The PDK used here is IHP SG13G2 with a modified .lib file: the timing, capacitance and power values were changed, while the .lef, .gds and wire RC files are unchanged. All results below are for the modified .lib, and differ from what the original PDK gives.

<file path="src/rtl/vga_capture.sv">
// vga_capture: receive side of the TinyVGA PMOD bus. It recovers line and
// frame timing from hsync/vsync, tracks lock against the configured timing,
// and emits per-pixel coordinates, colour and per-frame statistics.
//
// Ports:
//   clk, rst_n           pixel clock, asynchronous active-low reset
//   vga_in[7:0]          PMOD word {hsync,B0,G0,R0,vsync,B1,G1,R1}
//   pix_x, pix_y         recovered column/row, valid while de
//   de                   active-video strobe, forced low unless locked
//   rgb[5:0]             {R1,R0,G1,G0,B1,B0}, valid while de
//   locked               timing lock status
//   frame_done           one-cycle pulse per vsync assertion edge
//   frame_lit            non-black active pixels in the last frame
//   err_cnt              saturating count of timing violations
//   frame_crc            CRC-16-CCITT of the last frame's pixels
//
// Build option: define VGA_CAPTURE_CRC_EN to build the frame CRC;
// otherwise frame_crc is tied to 0.

module vga_capture #(
    parameter int   H_DISPLAY   = 640,
    parameter int   H_FRONT     = 16,
    parameter int   H_SYNC      = 96,
    parameter int   H_BACK      = 48,
    parameter int   V_DISPLAY   = 480,
    parameter int   V_BOTTOM    = 10,
    parameter int   V_SYNC      = 2,
    parameter int   V_TOP       = 33,
    parameter logic SYNC_ACTIVE = 1'b0,
    parameter int   LOCK_FRAMES = 2
) (
    input  logic        clk,
    input  logic        rst_n,
    input  logic [7:0]  vga_in,
    output logic [9:0]  pix_x,
    output logic [9:0]  pix_y,
    output logic        de,
    output logic [5:0]  rgb,
    output logic        locked,
    output logic        frame_done,
    output logic [18:0] frame_lit,
    output logic [7:0]  err_cnt,
    output logic [15:0] frame_crc
);

    localparam int H_TOTAL = H_DISPLAY + H_FRONT + H_SYNC + H_BACK;
    localparam int V_TOTAL = V_DISPLAY + V_BOTTOM + V_SYNC + V_TOP;
    localparam logic [11:0] H_LEN = 12'(H_TOTAL);
    localparam logic [9:0]  V_LEN = 10'(V_TOTAL);
    localparam logic [10:0] H_A0  = 11'(H_SYNC + H_BACK);
    localparam logic [10:0] H_A1  = 11'(H_SYNC + H_BACK + H_DISPLAY);
    localparam logic [9:0]  V_A0  = 10'(V_SYNC + V_TOP);
    localparam logic [9:0]  V_A1  = 10'(V_SYNC + V_TOP + V_DISPLAY);
    localparam int GW = $clog2(LOCK_FRAMES + 1);
    localparam logic [GW-1:0] GOOD_MAX = GW'(LOCK_FRAMES);

    typedef enum logic [1:0] {
        SEARCH = 2'd0,
        TRACK  = 2'd1,
        LOCKED = 2'd2
    } state_t;

    state_t          state, state_nxt;
    logic [GW-1:0]   good, good_nxt, good_inc;
    logic            frame_bad, bad_nxt;
    logic            err_hit;

    logic [7:0]  in_q, in_d;
    logic        h_edge, v_edge;
    logic [10:0] h_cnt, h_nxt;
    logic [9:0]  v_cnt, v_nxt;
    logic [11:0] line_len;
    logic        stuck;
    logic        in_win;
    logic [5:0]  col;
    logic [18:0] lit_cnt;

    // in_d is the previous sample of in_q; it also lines the colour up
    // with h_cnt/v_cnt, which describe the sample now held in in_d.
    assign h_edge = (in_d[7] != SYNC_ACTIVE) && (in_q[7] == SYNC_ACTIVE);
    assign v_edge = (in_d[3] != SYNC_ACTIVE) && (in_q[3] == SYNC_ACTIVE);
    assign col    = {in_d[0], in_d[4], in_d[1], in_d[5], in_d[2], in_d[6]};

    always_comb begin
        h_nxt = h_cnt;
        v_nxt = v_cnt;
        if (h_edge)
            h_nxt = '0;
        else if (h_cnt != 11'h7FF)
            h_nxt = h_cnt + 11'd1;
        if (v_edge)
            v_nxt = '0;
        else if (h_edge && v_cnt != 10'h3FF)
            v_nxt = v_cnt + 10'd1;
    end

    assign line_len = {1'b0, h_cnt} + 12'd1;
    // Flag only the cycle the counter first saturates, so a stuck sync
    // counts as a single violation.
    assign stuck    = (h_nxt == 11'h7FF) && (h_cnt != 11'h7FF);
    assign in_win   = (h_cnt >= H_A0) && (h_cnt < H_A1) &&
                      (v_cnt >= V_A0) && (v_cnt < V_A1);

    always_comb begin
        state_nxt = state;
        good_nxt  = good;
        bad_nxt   = frame_bad;
        err_hit   = 1'b0;
        good_inc  = (good == GOOD_MAX) ? good : good + GW'(1);
        if (state == SEARCH) begin
            if (v_edge) begin
                state_nxt = TRACK;
                good_nxt  = '0;
                bad_nxt   = 1'b0;
            end
        end else begin
            err_hit = (h_edge && line_len != H_LEN) || stuck ||
                      (v_edge && v_cnt != V_LEN);
            if (err_hit) begin
                state_nxt = TRACK;
                good_nxt  = '0;
                bad_nxt   = 1'b1;
            end
            // A frame only counts as good if nothing went wrong since
            // the previous vsync edge.
            if (v_edge) begin
                bad_nxt = 1'b0;
                if (!err_hit && !frame_bad) begin
                    good_nxt = good_inc;
                    if (good_inc == GOOD_MAX)
                        state_nxt = LOCKED;
                end
            end
        end
    end

    assign locked = (state == LOCKED);

    always_ff @(posedge clk or negedge rst_n) begin
        if (!rst_n) begin
            state     <= SEARCH;
            good      <= '0;
            frame_bad <= 1'b0;
            err_cnt   <= '0;
        end else begin
            state     <= state_nxt;
            good      <= good_nxt;
            frame_bad <= bad_nxt;
            if (err_hit && err_cnt != 8'hFF)
                err_cnt <= err_cnt + 8'd1;
        end
    end

    always_ff @(posedge clk or negedge rst_n) begin
        if (!rst_n) begin
            in_q  <= '0;
            in_d  <= '0;
            h_cnt <= '0;
            v_cnt <= '0;
        end else begin
            in_q  <= vga_in;
            in_d  <= in_q;
            h_cnt <= h_nxt;
            v_cnt <= v_nxt;
        end
    end

    always_ff @(posedge clk or negedge rst_n) begin
        if (!rst_n) begin
            de    <= 1'b0;
            pix_x <= '0;
            pix_y <= '0;
            rgb   <= '0;
        end else begin
            de    <= locked && in_win;
            pix_x <= 10'(h_cnt - H_A0);
            pix_y <= v_cnt - V_A0;
            rgb   <= col;
        end
    end

    always_ff @(posedge clk or negedge rst_n) begin
        if (!rst_n) begin
            lit_cnt    <= '0;
            frame_lit  <= '0;
            frame_done <= 1'b0;
        end else begin
            frame_done <= v_edge;
            if (v_edge) begin
                frame_lit <= lit_cnt;
                lit_cnt   <= '0;
            end else if (de && rgb != 6'd0) begin
                lit_cnt <= lit_cnt + 19'd1;
            end
        end
    end

`ifdef VGA_CAPTURE_CRC_EN
    logic [15:0] crc_acc, crc_q;

    function automatic logic [15:0] crc6(input logic [15:0] c,
                                         input logic [5:0]  d);
        logic [15:0] r;
        logic        fb;
        r = c;
        for (int i = 5; i >= 0; i--) begin
            fb = r[15] ^ d[i];
            r  = {r[14:0], 1'b0} ^ (fb ? 16'h1021 : 16'h0000);
        end
        return r;
    endfunction

    always_ff @(posedge clk or negedge rst_n) begin
        if (!rst_n) begin
            crc_acc <= '0;
            crc_q   <= '0;
        end else if (v_edge) begin
            crc_q   <= crc_acc;
            crc_acc <= 16'hFFFF;
        end else if (de) begin
            crc_acc <= crc6(crc_acc, rgb);
        end
    end

    assign frame_crc = crc_q;
`else
    assign frame_crc = '0;
`endif

endmodule
</file>
<file path="config.mk">
export PLATFORM = ihp-sg13g2
export DESIGN_NAME = vga_capture
export DESIGN_NICKNAME = d
export VERILOG_FILES = /design/src/rtl/vga_capture.sv
export SDC_FILE = /design/constraint.sdc
export NUM_CORES = 1
export LEC_CHECK = 0
export ABC_AREA = 1
export BUFFER_PORTS_ARGS = -buffer_cell sg13g2_buf_2
export CAP_MARGIN = 20
export CORE_ASPECT_RATIO = 1.5
export CORE_MARGIN = 18
export CORE_UTILIZATION = 35
export CTS_BUF_LIST = sg13g2_buf_4
export DETAILED_ROUTE_END_ITERATION = 10
export LIB_FILES = /design/modified/sg13g2_stdcell_typ_1p20V_25C.lib
export MAX_ROUTING_LAYER = Metal4
export PLACE_DENSITY_LB_ADDON = 0.2
export SETUP_SLACK_MARGIN = 0.5
export SYNTH_ARGS = -nofsm -noshare
export SYNTH_HDL_FRONTEND = slang
export SYNTH_SLANG_ARGS = --single-unit
</file>
<file path="constraint.sdc">
create_clock -name clk -period 2.72 [get_ports clk]
set_input_delay 0.272 -clock clk [delete_from_list [all_inputs] [get_ports clk]]
set_output_delay 0.272 -clock clk [all_outputs]
set_load 0.03 [all_outputs]
</file>
<file path="ihp-sg13g2_excerpts/config.mk">
# Some lines of ihp-sg13g2/config.mk
# The design's config.mk overrides what is set with ?=.
export DONT_USE_CELLS += \
sg13g2_lgcp_1 \
sg13g2_sighold \
sg13g2_slgcp_1 \
sg13g2_dfrbp_2
export MIN_ROUTING_LAYER    ?= Metal2
export MAX_ROUTING_LAYER    ?= Metal5
</file>
<file path="ihp-sg13g2_excerpts/tech.lef">
# Some lines of ihp-sg13g2/lef/sg13g2_tech.lef
LAYER Metal1
  TYPE ROUTING ;
  DIRECTION HORIZONTAL ;
  PITCH 0.42 ;
  WIDTH 0.16 ;
END Metal1
LAYER Metal2
  TYPE ROUTING ;
  DIRECTION VERTICAL ;
  PITCH 0.48 ;
  WIDTH 0.20 ;
END Metal2
LAYER Metal3
  TYPE ROUTING ;
  DIRECTION HORIZONTAL ;
  PITCH 0.42 ;
  WIDTH 0.20 ;
END Metal3
LAYER Metal4
  TYPE ROUTING ;
  DIRECTION VERTICAL ;
  PITCH 0.48 ;
  WIDTH 0.20 ;
END Metal4
LAYER Metal5
  TYPE ROUTING ;
  DIRECTION HORIZONTAL ;
  PITCH 0.42 ;
  WIDTH 0.20 ;
END Metal5
# Some lines of ihp-sg13g2/lef/sg13g2_stdcell.lef
SITE CoreSite
  CLASS CORE ;
  SIZE 0.48 BY 3.78 ;
END CoreSite
</file>
<file path="ihp-sg13g2_excerpts/setRC.tcl">
# Some lines of ihp-sg13g2/setRC.tcl
# Resistance in kohm and capacitance in pF, per um of wire. Final timing uses extracted values instead.
set_layer_rc -layer Metal2 -resistance 2.53519E-03 -capacitance 1.69121E-04
set_layer_rc -layer Metal3 -resistance 1.54329E-03 -capacitance 1.82832E-04
set_layer_rc -layer Metal4 -resistance 6.31424E-04 -capacitance 1.66454E-04
set_layer_rc -layer Metal5 -resistance 6.84051E-04 -capacitance 8.57431E-05
set_wire_rc -signal -resistance 2.07259E-03 -capacitance 1.73072E-04
set_wire_rc -clock -resistance 2.48603E-03 -capacitance 1.44812E-04
</file>
<file path="ihp-sg13g2_excerpts/modified/cells.lib">
/* modified .lib: these are not the original PDK's values */
/* An excerpt, not the whole library; the values are the modified ones that the flow read. Cells:
   for some kinds of gate, the type with the most total area after synthesis of the first run. Some
   cells of the worst setup path after synthesis of the first run are included. Delay tables are
   given for some arcs of that path, cut to the rows and columns near its slews and loads. Further
   tables are examples, with their first few index points only. Everything else is left out. */
/* /design/modified/sg13g2_stdcell_typ_1p20V_25C.lib (modified) */
library (sg13g2_stdcell_typ_1p20V_25C) {
  delay_model : table_lookup;
  capacitive_load_unit (1,pf);
  leakage_power_unit : "1pW";
  time_unit : "1ns";
  voltage_unit : "1V";
  nom_voltage : 1.2;
  power_lut_template (POWER_7x7ds1) {
    variable_1 : input_transition_time;
    variable_2 : total_output_net_capacitance;
  }
  lu_table_template (TIMING_DELAY_7x7ds1) {
    variable_1 : input_net_transition;
    variable_2 : total_output_net_capacitance;
  }
  power_lut_template (passive_POWER_7x1ds1) {
    variable_1 : input_transition_time;
  }
  cell (sg13g2_a21oi_1) {
    area : 9.072;
    cell_leakage_power : 61.8176;
    pin (Y) {
      direction : "output";
      function : "!((A1*A2)+B1)";
      max_capacitance : 0.3;
      timing () {
        related_pin : "A1";
        timing_sense : negative_unate;
        timing_type : combinational;
        cell_rise (TIMING_DELAY_7x7ds1) {
          index_1 ("0.0186, 0.0966, 0.174");
          index_2 ("0.001, 0.0234");
          values ( \
            "0.0473793, 0.18049", \
            "0.0733743, 0.213274", \
            "0.087604, 0.240837" \
          );
        }
      }
    }
    pin (A1) {
      direction : "input";
      capacitance : 0.00274267;
    }
    pin (A2) {
      direction : "input";
      capacitance : 0.00277504;
    }
    pin (B1) {
      direction : "input";
      capacitance : 0.00261924;
    }
  }
  cell (sg13g2_and2_1) {
    area : 9.072;
    cell_leakage_power : 112.84;
    pin (X) {
      direction : "output";
      function : "(A*B)";
      max_capacitance : 0.3;
      timing () {
        related_pin : "A";
        timing_sense : positive_unate;
        timing_type : combinational;
        cell_rise (TIMING_DELAY_7x7ds1) {
          index_1 ("0.0186, 0.0966, 0.174");
          index_2 ("0.001, 0.0234");
          values ( \
            "0.0437563, 0.0891541", \
            "0.0650016, 0.111042", \
            "0.0789433, 0.125529" \
          );
        }
      }
    }
    pin (A) {
      direction : "input";
      capacitance : 0.00213575;
    }
    pin (B) {
      direction : "input";
      capacitance : 0.00213034;
    }
  }
  cell (sg13g2_buf_1) {
    area : 7.2576;
    cell_leakage_power : 98.1821;
    pin (X) {
      direction : "output";
      function : "A";
      max_capacitance : 0.3;
      timing () {
        related_pin : "A";
        timing_sense : positive_unate;
        timing_type : combinational;
        cell_rise (TIMING_DELAY_7x7ds1) {
          index_1 ("0.0186, 0.0966, 0.174");
          index_2 ("0.001, 0.0234, 0.039");
          values ( \
            "0.0318086, 0.0738016, 0.10169", \
            "0.0531036, 0.0955059, 0.12344", \
            "0.0664243, 0.109299, 0.13718" \
          );
        }
      }
    }
    pin (A) {
      direction : "input";
      capacitance : 0.00192388;
    }
  }
  cell (sg13g2_dfrbpq_1) {
    area : 48.9888;
    cell_leakage_power : 382.887;
    pin (Q) {
      direction : "output";
      function : "IQ";
      max_capacitance : 0.3;
      timing () {
        related_pin : "CLK";
        timing_sense : non_unate;
        timing_type : rising_edge;
        cell_rise (TIMING_DELAY_7x7ds1) {
          index_1 ("0.0186, 0.0966, 0.174");
          index_2 ("0.0234, 0.039");
          values ( \
            "0.163951, 0.196005", \
            "0.192179, 0.224319", \
            "0.211085, 0.243217" \
          );
        }
      }
    }
    pin (CLK) {
      direction : "input";
      capacitance : 0.00204956;
      internal_power () {
        rise_power (passive_POWER_7x1ds1) {
          index_1 ("0.0186, 0.0966");
          values ( \
            "0.0106049, 0.0102341" \
          );
        }
      }
    }
    pin (D) {
      direction : "input";
      capacitance : 0.00105052;
    }
    pin (RESET_B) {
      direction : "input";
      capacitance : 0.00376413;
    }
    ff (IQ,IQN) {
      clear : "RESET_B'";
      clocked_on : "CLK";
      next_state : "D";
    }
  }
  cell (sg13g2_inv_1) {
    area : 5.4432;
    cell_leakage_power : 36.5419;
    pin (Y) {
      direction : "output";
      function : "!(A)";
      max_capacitance : 0.3;
      timing () {
        related_pin : "A";
        timing_sense : negative_unate;
        timing_type : combinational;
        cell_rise (TIMING_DELAY_7x7ds1) {
          index_1 ("0.0186, 0.0966");
          index_2 ("0.001, 0.0234, 0.039");
          values ( \
            "0.0246776, 0.101876, 0.153764", \
            "0.0478001, 0.152855, 0.20681" \
          );
        }
      }
    }
    pin (A) {
      direction : "input";
      capacitance : 0.00203589;
    }
  }
  cell (sg13g2_mux2_1) {
    area : 18.144;
    cell_leakage_power : 206.925;
    pin (X) {
      direction : "output";
      function : "(!S*A0)+(S*A1)";
      max_capacitance : 0.3;
      timing () {
        related_pin : "A0";
        timing_sense : positive_unate;
        timing_type : combinational;
        cell_rise (TIMING_DELAY_7x7ds1) {
          index_1 ("0.0186, 0.0966, 0.174");
          index_2 ("0.001, 0.0234");
          values ( \
            "0.0660981, 0.125182", \
            "0.0958103, 0.155173", \
            "0.116029, 0.176139" \
          );
        }
      }
    }
    pin (A0) {
      direction : "input";
      capacitance : 0.00211322;
    }
    pin (A1) {
      direction : "input";
      capacitance : 0.0021923;
    }
    pin (S) {
      direction : "input";
      capacitance : 0.00383824;
    }
  }
  cell (sg13g2_nand2_1) {
    area : 7.2576;
    cell_leakage_power : 72.3086;
    pin (Y) {
      direction : "output";
      function : "!(A*B)";
      max_capacitance : 0.3;
      internal_power () {
        related_pin : "B";
        rise_power (POWER_7x7ds1) {
          index_1 ("0.0186, 0.0966, 0.174");
          index_2 ("0.001, 0.0234");
          values ( \
            "0.00237851, 0.00255841", \
            "0.00219249, 0.00239242", \
            "0.00233435, 0.00231723" \
          );
        }
      }
    }
    pin (A) {
      direction : "input";
      capacitance : 0.00225103;
    }
    pin (B) {
      direction : "input";
      capacitance : 0.00232293;
    }
  }
  cell (sg13g2_nand3_1) {
    area : 9.072;
    pin (Y) {
      direction : "output";
      function : "!(A*B*C)";
      max_capacitance : 0.3;
      timing () {
        related_pin : "C";
        timing_sense : negative_unate;
        timing_type : combinational;
        cell_rise (TIMING_DELAY_7x7ds1) {
          index_1 ("0.0186, 0.0966, 0.174");
          index_2 ("0.001, 0.0234, 0.039");
          values ( \
            "0.0254231, 0.0776742, 0.112947", \
            "0.0500204, 0.11307, 0.149076", \
            "0.0642166, 0.14191, 0.181445" \
          );
        }
      }
    }
    pin (A) {
      direction : "input";
      capacitance : 0.00224622;
    }
    pin (B) {
      direction : "input";
      capacitance : 0.0023474;
    }
    pin (C) {
      direction : "input";
      capacitance : 0.00232375;
    }
  }
  cell (sg13g2_nor2_1) {
    area : 7.2576;
    cell_leakage_power : 41.4618;
    pin (Y) {
      direction : "output";
      function : "!(A+B)";
      max_capacitance : 0.3;
      timing () {
        related_pin : "A";
        timing_sense : negative_unate;
        timing_type : combinational;
        cell_fall (TIMING_DELAY_7x7ds1) {
          index_1 ("0.0186, 0.0966, 0.174, 0.3294");
          index_2 ("0.001, 0.0234, 0.039");
          values ( \
            "0.0186088, 0.056728, 0.0823302", \
            "0.0380632, 0.0912028, 0.118714", \
            "0.0492195, 0.117397, 0.149518", \
            "0.0641512, 0.156917, 0.197819" \
          );
        }
      }
      internal_power () {
        related_pin : "B";
        rise_power (POWER_7x7ds1) {
          index_1 ("0.0186, 0.0966, 0.174");
          index_2 ("0.001, 0.0234, 0.039");
          values ( \
            "0.00231879, 0.0027525, 0.0027551", \
            "0.0022322, 0.00248956, 0.00252643", \
            "0.00239216, 0.0024666, 0.00248637" \
          );
        }
      }
    }
    pin (A) {
      direction : "input";
      capacitance : 0.00270621;
    }
    pin (B) {
      direction : "input";
      capacitance : 0.00259796;
    }
  }
  cell (sg13g2_nor3_2) {
    area : 16.3296;
    pin (Y) {
      direction : "output";
      function : "!(A+B+C)";
      max_capacitance : 0.6;
      timing () {
        related_pin : "B";
        timing_sense : negative_unate;
        timing_type : combinational;
        cell_rise (TIMING_DELAY_7x7ds1) {
          index_1 ("0.0186, 0.0966");
          index_2 ("0.001, 0.0468");
          values ( \
            "0.0478762, 0.199352", \
            "0.0660403, 0.220881" \
          );
        }
      }
    }
    pin (A) {
      direction : "input";
      capacitance : 0.00512612;
    }
    pin (B) {
      direction : "input";
      capacitance : 0.0051191;
    }
    pin (C) {
      direction : "input";
      capacitance : 0.00495895;
    }
  }
  cell (sg13g2_o21ai_1) {
    area : 9.072;
    cell_leakage_power : 124.107;
    pin (Y) {
      direction : "output";
      function : "!((A1+A2)*B1)";
      max_capacitance : 0.3;
      timing () {
        related_pin : "A1";
        timing_sense : negative_unate;
        timing_type : combinational;
        cell_rise (TIMING_DELAY_7x7ds1) {
          index_1 ("0.0186, 0.0966");
          index_2 ("0.001, 0.0234, 0.039");
          values ( \
            "0.082215, 0.275061, 0.40711", \
            "0.117278, 0.314919, 0.447317" \
          );
        }
      }
    }
    pin (A1) {
      direction : "input";
      capacitance : 0.00300068;
    }
    pin (A2) {
      direction : "input";
      capacitance : 0.00297313;
    }
    pin (B1) {
      direction : "input";
      capacitance : 0.00285657;
    }
  }
  cell (sg13g2_tielo) {
    area : 7.2576;
    cell_leakage_power : 38.1797;
    pin (L_LO) {
      direction : "output";
      function : "0";
    }
  }
  cell (sg13g2_xnor2_1) {
    area : 14.5152;
    cell_leakage_power : 99.3312;
    pin (Y) {
      direction : "output";
      function : "!(A^B)";
      max_capacitance : 0.3;
      timing () {
        related_pin : "A";
        timing_sense : non_unate;
        timing_type : combinational;
        cell_rise (TIMING_DELAY_7x7ds1) {
          index_1 ("0.0186, 0.0966");
          index_2 ("0.001, 0.0234, 0.039");
          values ( \
            "0.0467806, 0.160317, 0.237658", \
            "0.0704665, 0.187981, 0.265636" \
          );
        }
      }
    }
    pin (A) {
      direction : "input";
      capacitance : 0.00432878;
    }
    pin (B) {
      direction : "input";
      capacitance : 0.003918;
    }
  }
}
</file>
Results with the modified .lib:
Cells and area after synthesis of the first run, for the excerpt's cell types:

Cells by type
* dfrbpq_1: count 116, total area 5682.7 um^2
* nor2_1: count 70, total area 508.0 um^2
* nand2_1: count 60, total area 435.5 um^2
* inv_1: count 50, total area 272.2 um^2
* xnor2_1: count 17, total area 246.8 um^2
* a21oi_1: count 27, total area 244.9 um^2
* buf_1: count 25, total area 181.4 um^2
* and2_1: count 14, total area 127.0 um^2
* mux2_1: count 7, total area 127.0 um^2
* nand3_1: count 12, total area 108.9 um^2
* nor3_2: count 3, total area 49.0 um^2
* o21ai_1: count 4, total area 36.3 um^2
* tielo: count 1, total area 7.3 um^2
* types not in the excerpt (15): count 76, total area 785.6 um^2
* total: count 482, total area 8812.5 um^2

Slew, load and delay along the worst setup path after synthesis of the first run:

OpenSTA, ideal clock, no wires.

* kind: flip-flop to flip-flop
* clock arrival at the launching flip-flop: 0.0000 ns

Arcs
* dfrbpq_1: pins CLK->Q, edges rise->rise, input slew 0.0000 ns, fanout 2, output load 0.0327 pF, cell delay 0.1763 ns, output arrival 0.1763 ns
* nor2_1: pins A->Y, edges rise->fall, input slew 0.1038 ns, fanout 1, output load 0.0022 pF, cell delay 0.0421 ns, output arrival 0.2184 ns
* nand3_1: pins C->Y, edges fall->rise, input slew 0.0256 ns, fanout 1, output load 0.0023 pF, cell delay 0.0307 ns, output arrival 0.2491 ns
* nand2_1: pins A->Y, edges rise->fall, input slew 0.0246 ns, fanout 5, output load 0.0149 pF, cell delay 0.0739 ns, output arrival 0.3230 ns
* nor3_2: pins B->Y, edges fall->rise, input slew 0.0817 ns, fanout 4, output load 0.0098 pF, cell delay 0.0920 ns, output arrival 0.4150 ns
* nand4_1: pins A->Y, edges rise->fall, input slew 0.0793 ns, fanout 4, output load 0.0117 pF, cell delay 0.1341 ns, output arrival 0.5491 ns
* nor3_2: pins C->Y, edges fall->rise, input slew 0.1354 ns, fanout 4, output load 0.0099 pF, cell delay 0.0886 ns, output arrival 0.6377 ns
* nand3_1: pins A->Y, edges rise->fall, input slew 0.0841 ns, fanout 3, output load 0.0093 pF, cell delay 0.0969 ns, output arrival 0.7346 ns
* nor3_2: pins C->Y, edges fall->rise, input slew 0.0877 ns, fanout 4, output load 0.0120 pF, cell delay 0.0874 ns, output arrival 0.8220 ns
* nand2_2: pins A->Y, edges rise->fall, input slew 0.0884 ns, fanout 2, output load 0.0065 pF, cell delay 0.0492 ns, output arrival 0.8713 ns
* nand2_2: pins A->Y, edges fall->rise, input slew 0.0359 ns, fanout 1, output load 0.0024 pF, cell delay 0.0217 ns, output arrival 0.8930 ns
* nor2b_2: pins B_N->Y, edges rise->rise, input slew 0.0174 ns, fanout 1, output load 0.0010 pF, cell delay 0.0578 ns, output arrival 0.9508 ns

* data arrival time: 0.9508 ns
* data required time: 2.6344 ns
* slack: 1.6837 ns

Results with the modified .lib:
==> out/summary.txt, run 1 <==
Pint - 3092 uW
Slew Viols, Final - 0
Post-Synthesis Cells - 482
Combinational Power Share - 9.7%
Most common cell in the netlist - dfrbpq_1
Layout Cells excl Fill - 629
Vias/cell - 5.477
Crit share post-route - 49.96%
NumNets Final - 629
Pins over their fanout limit - 1
I/O pins - 82
Max-cap violations - 0
Placed cells - 568
Clock Sinks - 116
Total power per unit cell area - 363.5 mW/mm^2
Clk slew on worst S/H paths - 20 ps
Share of layout cells above drive strength 1 - 19.87%
Syn_area_per_cell - 18.28 sq um
Slew HR - 91.79%
YS warnings - 1
Worst Path Arrival - 1490 ps
Final Hold Viols - 0
Failing checks - fanout limit
Top-area cell type share of the netlist area - 64.48%
Startpoint Class - register
Die height - 230.3 microns
Worst-path fanout max - 7
CP Capture Type - register
Antenna-violating nets left - 0
Initial Util - 35.40%
Critical path type - register to register
Min Hold Slack - 117.0 ps
Crit path buf inv count - 1
Metal4 WL - 124 microns
Largest net degree at the start of global routing - 17
Post-CTS resize count - 0
Clock latency on the worst-skew pair - 210 ps
Area contributors post-synth - dfrbpq_1 64%, nor2_1 5.8%, nand2_1 4.9%
Reg-to-reg endpoint - err_cnt[2]
Root Buffer - buf_4
Drt wl/cell - 22.42 microns
Drt first pass iters - 4
GPL Wtd Cong - 0.6212
Flops & latches, synth - 116
Switching power - 659.1 uW
RSZ-0062 raised after global routing - false
Initial DRC count - 121
Synth cell count leaders - 116 x dfrbpq_1, 70 x nor2_1, 60 x nand2_1
H-tree Lvls - 5
Max Freq - 0.7358 GHz
FP Rows - 51
Setup crit end - err_cnt[2]
Min cycle time layout - 1359 ps
R2R cell count - 14
N_diodes - 0
Slew @ Worst Pin - 205.9 ps
Place WS - 1351 ps
Synth-to-Final Area Change - 17.11%
Yosys top cell by area - dfrbpq_1
Final WS setup - 1361 ps
Setup_tns - 0 ps
CP top delay family - simple AND/OR/NAND/NOR gates
DRC - 0
Post-synth top flop - dfrbpq_1
GRT Residual Overflow - 0
Critical path required time - 2850 ps
Initial antenna violation count - 0
Die area - 0.03814 sq mm
GR Util All Layers - 7.195%
CTS buffer count - 49
Total Wirelength - 14,110 microns
Clock power frac - 25.9%
Vias - 3,445
Crit-path max cell delay - 170 ps
Leakage power - 0.6467 uW
Clk_skew - 2.781 ps
Status - complete, but fails checks
WL Metal2 - 7919 microns
Setup Viol. Count Final - 0
CTS max path bufs - 3
FF-to-FF setup slack - 1360 ps
Die W - 165.6 microns
Critical path's slowest cell - dfrbpq_1
Metal3 routed WL - 6061 microns
Synth Cell Area - 0.008813 sq mm
Worst hold stages - 1
Worst r2r src - h_cnt[0]
Worst setup path start - h_cnt[0]
Cts hold-fix bufs - 0
Tap Cells - 0
Sw Share - 17.57%
Vias in the first global route - 3,619
Hpwl dp - 10,740 microns
Worst Hold Class - input port to register
First-pass GRT wire length - 22,480 microns
Core ar. - 0.02489 sq mm
Peak VDD IR - 4769 uV
WP depth - 14
Sequential share of power - 64.3%
Post-CTS setup buffers - 0
Cell variety after synth - 28
Critical path cell sequence - nand3_1, nor2_2, nand4_1, nor2_1, nand3_1, buf_1, nand2_1, nand2_1, nor2b_1, nand3_1, nand2_2, nand3_1, nand2_1, nand2_1
CTS tree - done
IO Port Bufs - 65
Sequential area share after synthesis - 64.48%
==> logic make-up (layout without fill, tap and decap cells) <==
kind of cell / Yosys count / in the layout / share of synthesized area, %
buffers and inverters: 78 / 210 / 5.518
multiplexers: 8 / 8 / 1.668
AND/OR/NAND/NOR: 223 / 223 / 21.00
other: 1 / 16 / 0.08236
AO/OA/AOI/OAI: 34 / 34 / 3.623
XOR/XNOR: 22 / 22 / 3.624
flip-flops: 116 / 116 / 64.48
==> layout by cell type (no fill, tap or decap), drive strengths merged, types with 11 or more instances in the layout <==
cell,count
buf,148
dfrbpq,116
nor2,71
nand2,64
inv,62
nor3,29
a21oi,27
xnor2,17
tielo,16
and2,14
nand3,12
nand4,11
nor2b,11
==> final cells by class <==
cell class,instances,area [sq um]
Timing Repair Buffer,99,836.4
Clock buffer,49,711.2
Tie cell,16,116.1
Fill cell,1519,14570
Clock inverter,12,65.32
Multi-Input combinational cell,287,2636
Sequential cell,116,5683
Inverter,50,272.2
==> routing by layer <==
metal | global-route usage, % | part of all wire, % | vias to the layer above
Metal4 | 0 | 0.88 | 0
Metal3 | 7.886 | 43 | 36
Metal2 | 13.52 | 56 | 1512
Metal5 | - | 0 | -
Metal1 | - | - | 1897
==> worst min path at each step <==
stage,start,endpoint,slack (ps)
floorplan,in_q[0],in_d[0],130
global placement,in_d[1],rgb[3],130
detailed placement,in_d[2],rgb[1],140
CTS,vga_in[3],in_q[3],100
global route,vga_in[4],in_q[4],80
finish,vga_in[3],in_q[3],120
==> sequential cells by signal, indices dropped and copies added (netlist names) <==
name	count
de	1
err_cnt	8
frame_bad	1
frame_done	1
frame_lit	19
good	2
h_cnt	11
in_d	8
in_q	8
lit_cnt	19
pix_x	10
pix_y	10
rgb	6
state	2
v_cnt	10
==> through the flow <==
stage,cell area [sq um],util [%],total power [uW]
after global placement,9544,38.34,2792
after global routing,10320,41.46,3919
final,10320,41.46,3752
after CTS,10320,41.46,3787
after detailed placement,9544,38.34,2798
after floorplan,8921,-,2662
==> power by group through the flow <==
stage	combinational, uW	sequential, uW	clock (uW)
floorplan	157	2500	0
global placement	367	2430	0
detailed placement	370	2430	0
CTS	371	2420	1000
global route	401	2430	1090
finish	365	2410	973
Note: power is estimated with default switching activity, not from simulation.
==> inputs of run 2 (changes only) <==
==> constraint.sdc (replaced) <==
create_clock -name clk -period 1.2 [get_ports clk]
set_input_delay 0.12 -clock clk [delete_from_list [all_inputs] [get_ports clk]]
set_output_delay 0.12 -clock clk [all_outputs]
set_load 0.03 [all_outputs]
Results with the modified .lib:
==> out/summary.txt, run 2 (same netlist as run 1, synthesis figures left out) <==
Status - complete, but fails checks
Failing checks - fanout limit, setup timing
Reg area - 0.005712 sq mm (+0.51%)
Die W - 165.6 microns (unchanged)
CP Capture Type - register
Drt wl/cell - 22.87 microns (+2.0%)
GPL Wtd Cong - 0.6221 (+0.14%)
Cell mode on critical path - buf_1
Largest net degree at the start of global routing - 17 (unchanged)
Die area - 0.03814 sq mm (unchanged)
Multi-input logic area - 0.003143 sq mm (+19%)
Crit share post-route - 102.6% (+53 points)
Synth-to-Final Area Change - 40.68%
Core ar. - 0.02489 sq mm (unchanged)
GR Util All Layers - 8.597% (+1.4 points)
Clk_skew - 5.859 ps (+3.077 ps)
CTS tree - done
Initial antenna violation count - 0 (unchanged)
FP Rows - 51 (unchanged)
Die height - 230.3 microns (unchanged)
H-tree Lvls - 5 (unchanged)
CP top delay family - buffers and inverters
Vias - 4,192 (+22%)
Most frequent cells in the layout - 119 x buf_2, 119 x buf_1, 100 x dfrbpq_1, 56 x buf_4, 50 x inv_1
Worst-path fanout max - 8 (+1)
Peak VDD IR - 10,840 uV (+130%)
Initial Util - 35.40% (unchanged)
Min cycle time layout - 1231 ps (-127.9 ps)
Critical path cell sequence - nand3_1, nor2_2, nand4_1, buf_2, nor2_2, nand3_1, buf_4, nand2_2, buf_1, buf_1, buf_1, buf_1, buf_1, buf_1, buf_1, buf_1, buf_1, buf_1, and2_1
Setup Viol. Count Final - 1 (+1)
Worst Path Arrival - 1360 ps (-130 ps)
Crit-path max cell delay - 130 ps (-40 ps)
Worst Hold Class - input port to asynchronous set/reset pin
Critical path required time - 1330 ps (-1520 ps)
First-pass GRT wire length - 26,700 microns (+19%)
GRT Residual Overflow - 0 (unchanged)
RSZ-0062 raised after global routing - true
IO Port Bufs - 65 (unchanged)
Final Hold Viols - 0 (unchanged)
Root Buffer - buf_4
Initial DRC count - 280 (+130%)
Max Freq - 0.8123 GHz (+10%)
Startpoint Class - register
WP depth - 19 (+5)
Place WS - 7.243 ps (-1344 ps)
Vias/cell - 5.300 (-3.2%)
CTS max path bufs - 3 (unchanged)
Regs by FF count - frame_lit x19, lit_cnt x19, h_cnt x11
Clock latency on the worst-skew pair - 220 ps (about the same)
DRC - 0 (unchanged)
Slew Viols, Final - 0 (unchanged)
FF-to-FF setup slack - -30 ps (-1390 ps)
Hpwl dp - 10,800 microns (+0.55%)
Slew @ Worst Pin - 168.9 ps (-36.98 ps)
Clock Sinks - 116 (unchanged)
R2R cell count - 19 (+5)
Share of layout cells above drive strength 1 - 42.35% (+22 points)
Total Wirelength - 18,090 microns (+28%)
Vias in the first global route - 4,186 (+16%)
CTS buffer count - 49 (unchanged)
Tap Cells - 0 (unchanged)
Total power per unit cell area - 710.9 mW/mm^2 (+96%)
Pins over their fanout limit - 1 (unchanged)
Layout Utilization - 49.81% (+8.3 points)
Max-cap violations - 0 (unchanged)
Slew HR - 93.27% (+1.5 points)
I/O pins - 82 (unchanged)
Final WS setup - -31.13 ps (-1392 ps)
Drt first pass iters - 4 (unchanged)
Critical path type - register to register
Worst r2r src - h_cnt[0]
Crit path buf inv count - 12 (+11)
FILL cells - 1,408 (-7.3%)
NumNets Final - 789 (+25%)
Clk slew on worst S/H paths - 20 ps (about the same)
N_diodes - 0 (unchanged)
Antenna-violating nets left - 0 (unchanged)
Critical path's slowest cell - dfrbpq_2
Leakage power - 0.5885 uW (-9.0%)
Pwr Total - 8813 uW (+130%)
Reg-to-reg endpoint - h_cnt[3]
## run 2: cell types whose count changed in the layout (fill, tap and decap cells not counted), sizes merged
cell         before  now
inv              62   64
dlygate4sd3       0    8
buf             148  300
## run 2: power by group
| part | switching (uW) | internal, uW |
|---|---|---|
| Sequential | 105 | 5370 |
| Combinational | 622 | 480 |
| Clock | 903 | 1330 |
## run 2: worst max path at each step
stage	startpoint	endpoint	slack [ps]
final	h_cnt[0]	h_cnt[3]	-30
after global routing	h_cnt[0]	h_cnt[3]	-80
after CTS	h_cnt[2]	h_cnt[3]	110
after detailed placement	h_cnt[0]	err_cnt[1]	7
after global placement	h_cnt[0]	err_cnt[6]	60
after floorplan	h_cnt[0]	err_cnt[6]	190
## run 2: area by class of cell
type / count / area share (%)
Inverter: 50 / 2.605
Timing Repair Buffer: 259 / 18.69
Sequential cell: 116 / 46.07
Clock buffer: 49 / 5.737
Tie cell: 16 / 0.9366
Clock inverter: 14 / 0.6147
Multi-Input combinational cell: 287 / 25.35
## run 2: per-layer routing
| layer | routed length, microns | part of all wire (%) | global-route usage [%] |
|---|---|---|---|
| Metal2 | 10660 | 59 | 17.24 |
| Metal3 | 6685 | 37 | 8.514 |
| Metal4 | 742 | 4.1 | 0.05928 |
| Metal5 | 0 | 0 | - |
## run 2: per-stage QoR
stage | area [sq um] | hold WS [ps] | TNS, ps | instances
4_1_cts | 11630 | 39.39 | 0 | 755
5_1_grt | 12400 | 22.29 | -555.2 | 791
3_3_place_gp | 9658 | 134.4 | 0 | 575
6_report | 12400 | 53.43 | -31.13 | 791
3_5_place_dp | 9658 | 134.5 | 0 | 575
2_1_floorplan | 8994 | 134.0 | 0 | 497
## run 2: repair_timing
item | 4_1_cts | 5_1_grt
pin swaps | 25 | 32
resized for setup | 70 | 135
hold buffers | 8 | 0
endpoints found under the hold margin | 8 | 0
setup buffers | 109 | 36
setup endpoints to repair | 65 | 65
==> inputs of run 3 (changes only) <==
--- a/config.mk
+++ b/config.mk
@@ -6,11 +6,11 @@
 export NUM_CORES = 1
 export LEC_CHECK = 0
 export ABC_AREA = 1
-export BUFFER_PORTS_ARGS = -buffer_cell sg13g2_buf_2
+export BUFFER_PORTS_ARGS = -buffer_cell sg13g2_buf_4
 export CAP_MARGIN = 20
 export CORE_ASPECT_RATIO = 1.5
 export CORE_MARGIN = 18
-export CORE_UTILIZATION = 35
+export CORE_UTILIZATION = 50
 export CTS_BUF_LIST = sg13g2_buf_4
 export DETAILED_ROUTE_END_ITERATION = 10
 export LIB_FILES = /design/modified/sg13g2_stdcell_typ_1p20V_25C.lib
Results with the modified .lib:
==> out/summary.txt, run 3 (same netlist as run 1, synthesis figures left out) <==
Slew HR - 93.31% (about the same)
Initial antenna violation count - 0 (unchanged)
Slew @ Worst Pin - 167.9 ps (-1.017 ps)
Tap Cells - 0 (unchanged)
Critical path required time - 1330 ps (about the same)
RSZ-0062 raised after global routing - true
Worst Hold Class - input port to asynchronous set/reset pin
Post-DP Area - 0.01002 sq mm (+3.7%)
Worst r2r src - h_cnt[0]
First-pass GRT wire length - 25,210 microns (-5.6%)
Largest net degree at the start of global routing - 17 (unchanged)
Worst-path fanout max - 2 (-6)
Critical path's slowest cell - dfrbpq_2
I/O pins - 82 (unchanged)
H-tree Lvls - 5 (unchanged)
Die height - 198.6 microns (-14%)
Worst Path Arrival - 1280 ps (-80 ps)
Peak VDD IR - 17,710 uV (+63%)
Clock latency on the worst-skew pair - 220 ps (about the same)
Share of layout cells above drive strength 1 - 39.82% (-2.5 points)
GPL Wtd Cong - 0.6539 (+5.1%)
Max Freq - 0.8702 GHz (+7.1%)
Min cycle time layout - 1149 ps (-82.04 ps)
R2R cell count - 21 (+2)
CP Capture Type - register
Regs by FF count - frame_lit x19, lit_cnt x19, h_cnt x11
Failing checks - fanout limit
Startpoint Class - register
FF-to-FF setup slack - 50 ps (+80 ps)
Drt wl/cell - 22.44 microns (-1.9%)
Pins over their fanout limit - 1 (unchanged)
Cell mode on critical path - buf_1
Final Hold Viols - 0 (unchanged)
Core ar. - 0.01715 sq mm (-31%)
Vias in the first global route - 3,947 (-5.7%)
Vias/cell - 5.432 (+2.5%)
Post-route cell area - 0.01247 sq mm (+0.60%)
Most frequent cells in the layout - 124 x buf_1, 119 x buf_4, 96 x dfrbpq_1, 44 x inv_1, 39 x nor2_1
Status - complete, but fails checks
Hpwl dp - 10,520 microns (-2.6%)
Crit-path max cell delay - 130 ps (about the same)
NumNets Final - 771 (-2.3%)
Die area - 0.02868 sq mm (-25%)
Reg-to-reg endpoint - h_cnt[3]
Leakage power - 0.2782 uW (-53%)
CTS max path bufs - 3 (unchanged)
N_diodes - 0 (unchanged)
DRC - 0 (unchanged)
Root Buffer - buf_4
Clock Sinks - 116 (unchanged)
Total Wirelength - 17,300 microns (-4.4%)
Die W - 144.4 microns (-13%)
Min Hold Slack - 36.56 ps (-16.86 ps)
Drt first pass iters - 4 (unchanged)
Vias - 4,188 (-0.095%)
CTS tree - done
Critical path type - register to register
Clk_skew - 5.913 ps (+0.05420 ps)
Critical path cell sequence - nand3_1, buf_1, buf_1, buf_1, buf_1, buf_1, buf_1, buf_1, buf_2, xnor2_1, nand2_1, buf_1, buf_2, buf_1, buf_1, buf_1, buf_1, buf_1, buf_1, buf_1, and2_1
Synth-to-Final Area Change - 41.53%
Initial DRC count - 294 (+5.0%)
CTS buffer count - 49 (unchanged)
Initial Util - 51.40% (+16 points)
GR Util All Layers - 10.74% (+2.1 points)
Most common cell after layout, fill and taps aside - buf_1
Setup Viol. Count Final - 0 (-1)
FP Rows - 42 (-18%)
Final WS setup - 50.90 ps (+82.04 ps)
Crit share post-route - 95.76% (-6.8 points)
GRT Residual Overflow - 0 (unchanged)
Pwr Total - 8858 uW (+0.51%)
Antenna-violating nets left - 0 (unchanged)
Slew Viols, Final - 0 (unchanged)
Clk slew on worst S/H paths - 20 ps (about the same)
Total power per unit cell area - 710.2 mW/mm^2 (about the same)
Place WS - 2.872 ps (-4.371 ps)
Max-cap violations - 0 (unchanged)
IO Port Bufs - 65 (unchanged)
## run 3: worst max path at each step
stage / to / slack, ps / cells past startpoint / startpoint
floorplan: err_cnt[6] / 190 / 15 / h_cnt[0]
CTS: err_cnt[5] / 120 / 19 / h_cnt[1]
global placement: err_cnt[6] / 70 / 15 / h_cnt[0]
global route: h_cnt[3] / -60 / 18 / h_cnt[0]
detailed placement: err_cnt[5] / 3 / 15 / h_cnt[0]
finish: h_cnt[3] / 50 / 21 / h_cnt[0]
## run 3: through the flow
stage	setup TNS (ps)	instances	util (%)
floorplan	0	497	-
global placement	0	576	58.42
detailed placement	0	576	58.42
CTS	0	727	68.80
global route	-432.8	771	72.74
finish	0	771	72.74
## run 3: report_power, final
part	switching (uW)	internal, uW
Clock	895	1330
Combinational	606	540
Sequential	118	5370
Total	1620	7240
## run 3: area by class of cell
class                      count  area, sq um
inverter                      50        330.2
tie                           16        116.1
clock buffer                  49        711.2
sequential                   116         5719
timing repair buffer         241         2429
fill                         724         4674
clock inverter                12        65.32
multi-input combinational    287         3101
## run 3: what timing repair did
| item | CTS | global route |
|---|---|---|
| hold buffers | 8 | 0 |
| hold endpoints to repair | 8 | 0 |
| gates resized for setup | 71 | 98 |
| endpoints found under the setup margin | 52 | 63 |
| setup buffers | 82 | 44 |
| pin swaps | 30 | 32 |
## run 3: critical path: cells and delay by family, from the launching register on
| kind | cells | cell delay, ps |
|---|---|---|
| simple gates | 3 | 180 |
| xor+xnor | 1 | 70 |
| buf+inv | 17 | 690 |
| flops | 1 | 130 |
## run 3: metal layers
metal | global-route usage (%) | up-vias | routed length [microns]
Metal5 | - | - | 0
Metal4 | 0.2607 | 0 | 1100
Metal1 | - | 2177 | -
Metal2 | 22.58 | 1819 | 10180
Metal3 | 9.730 | 192 | 6017
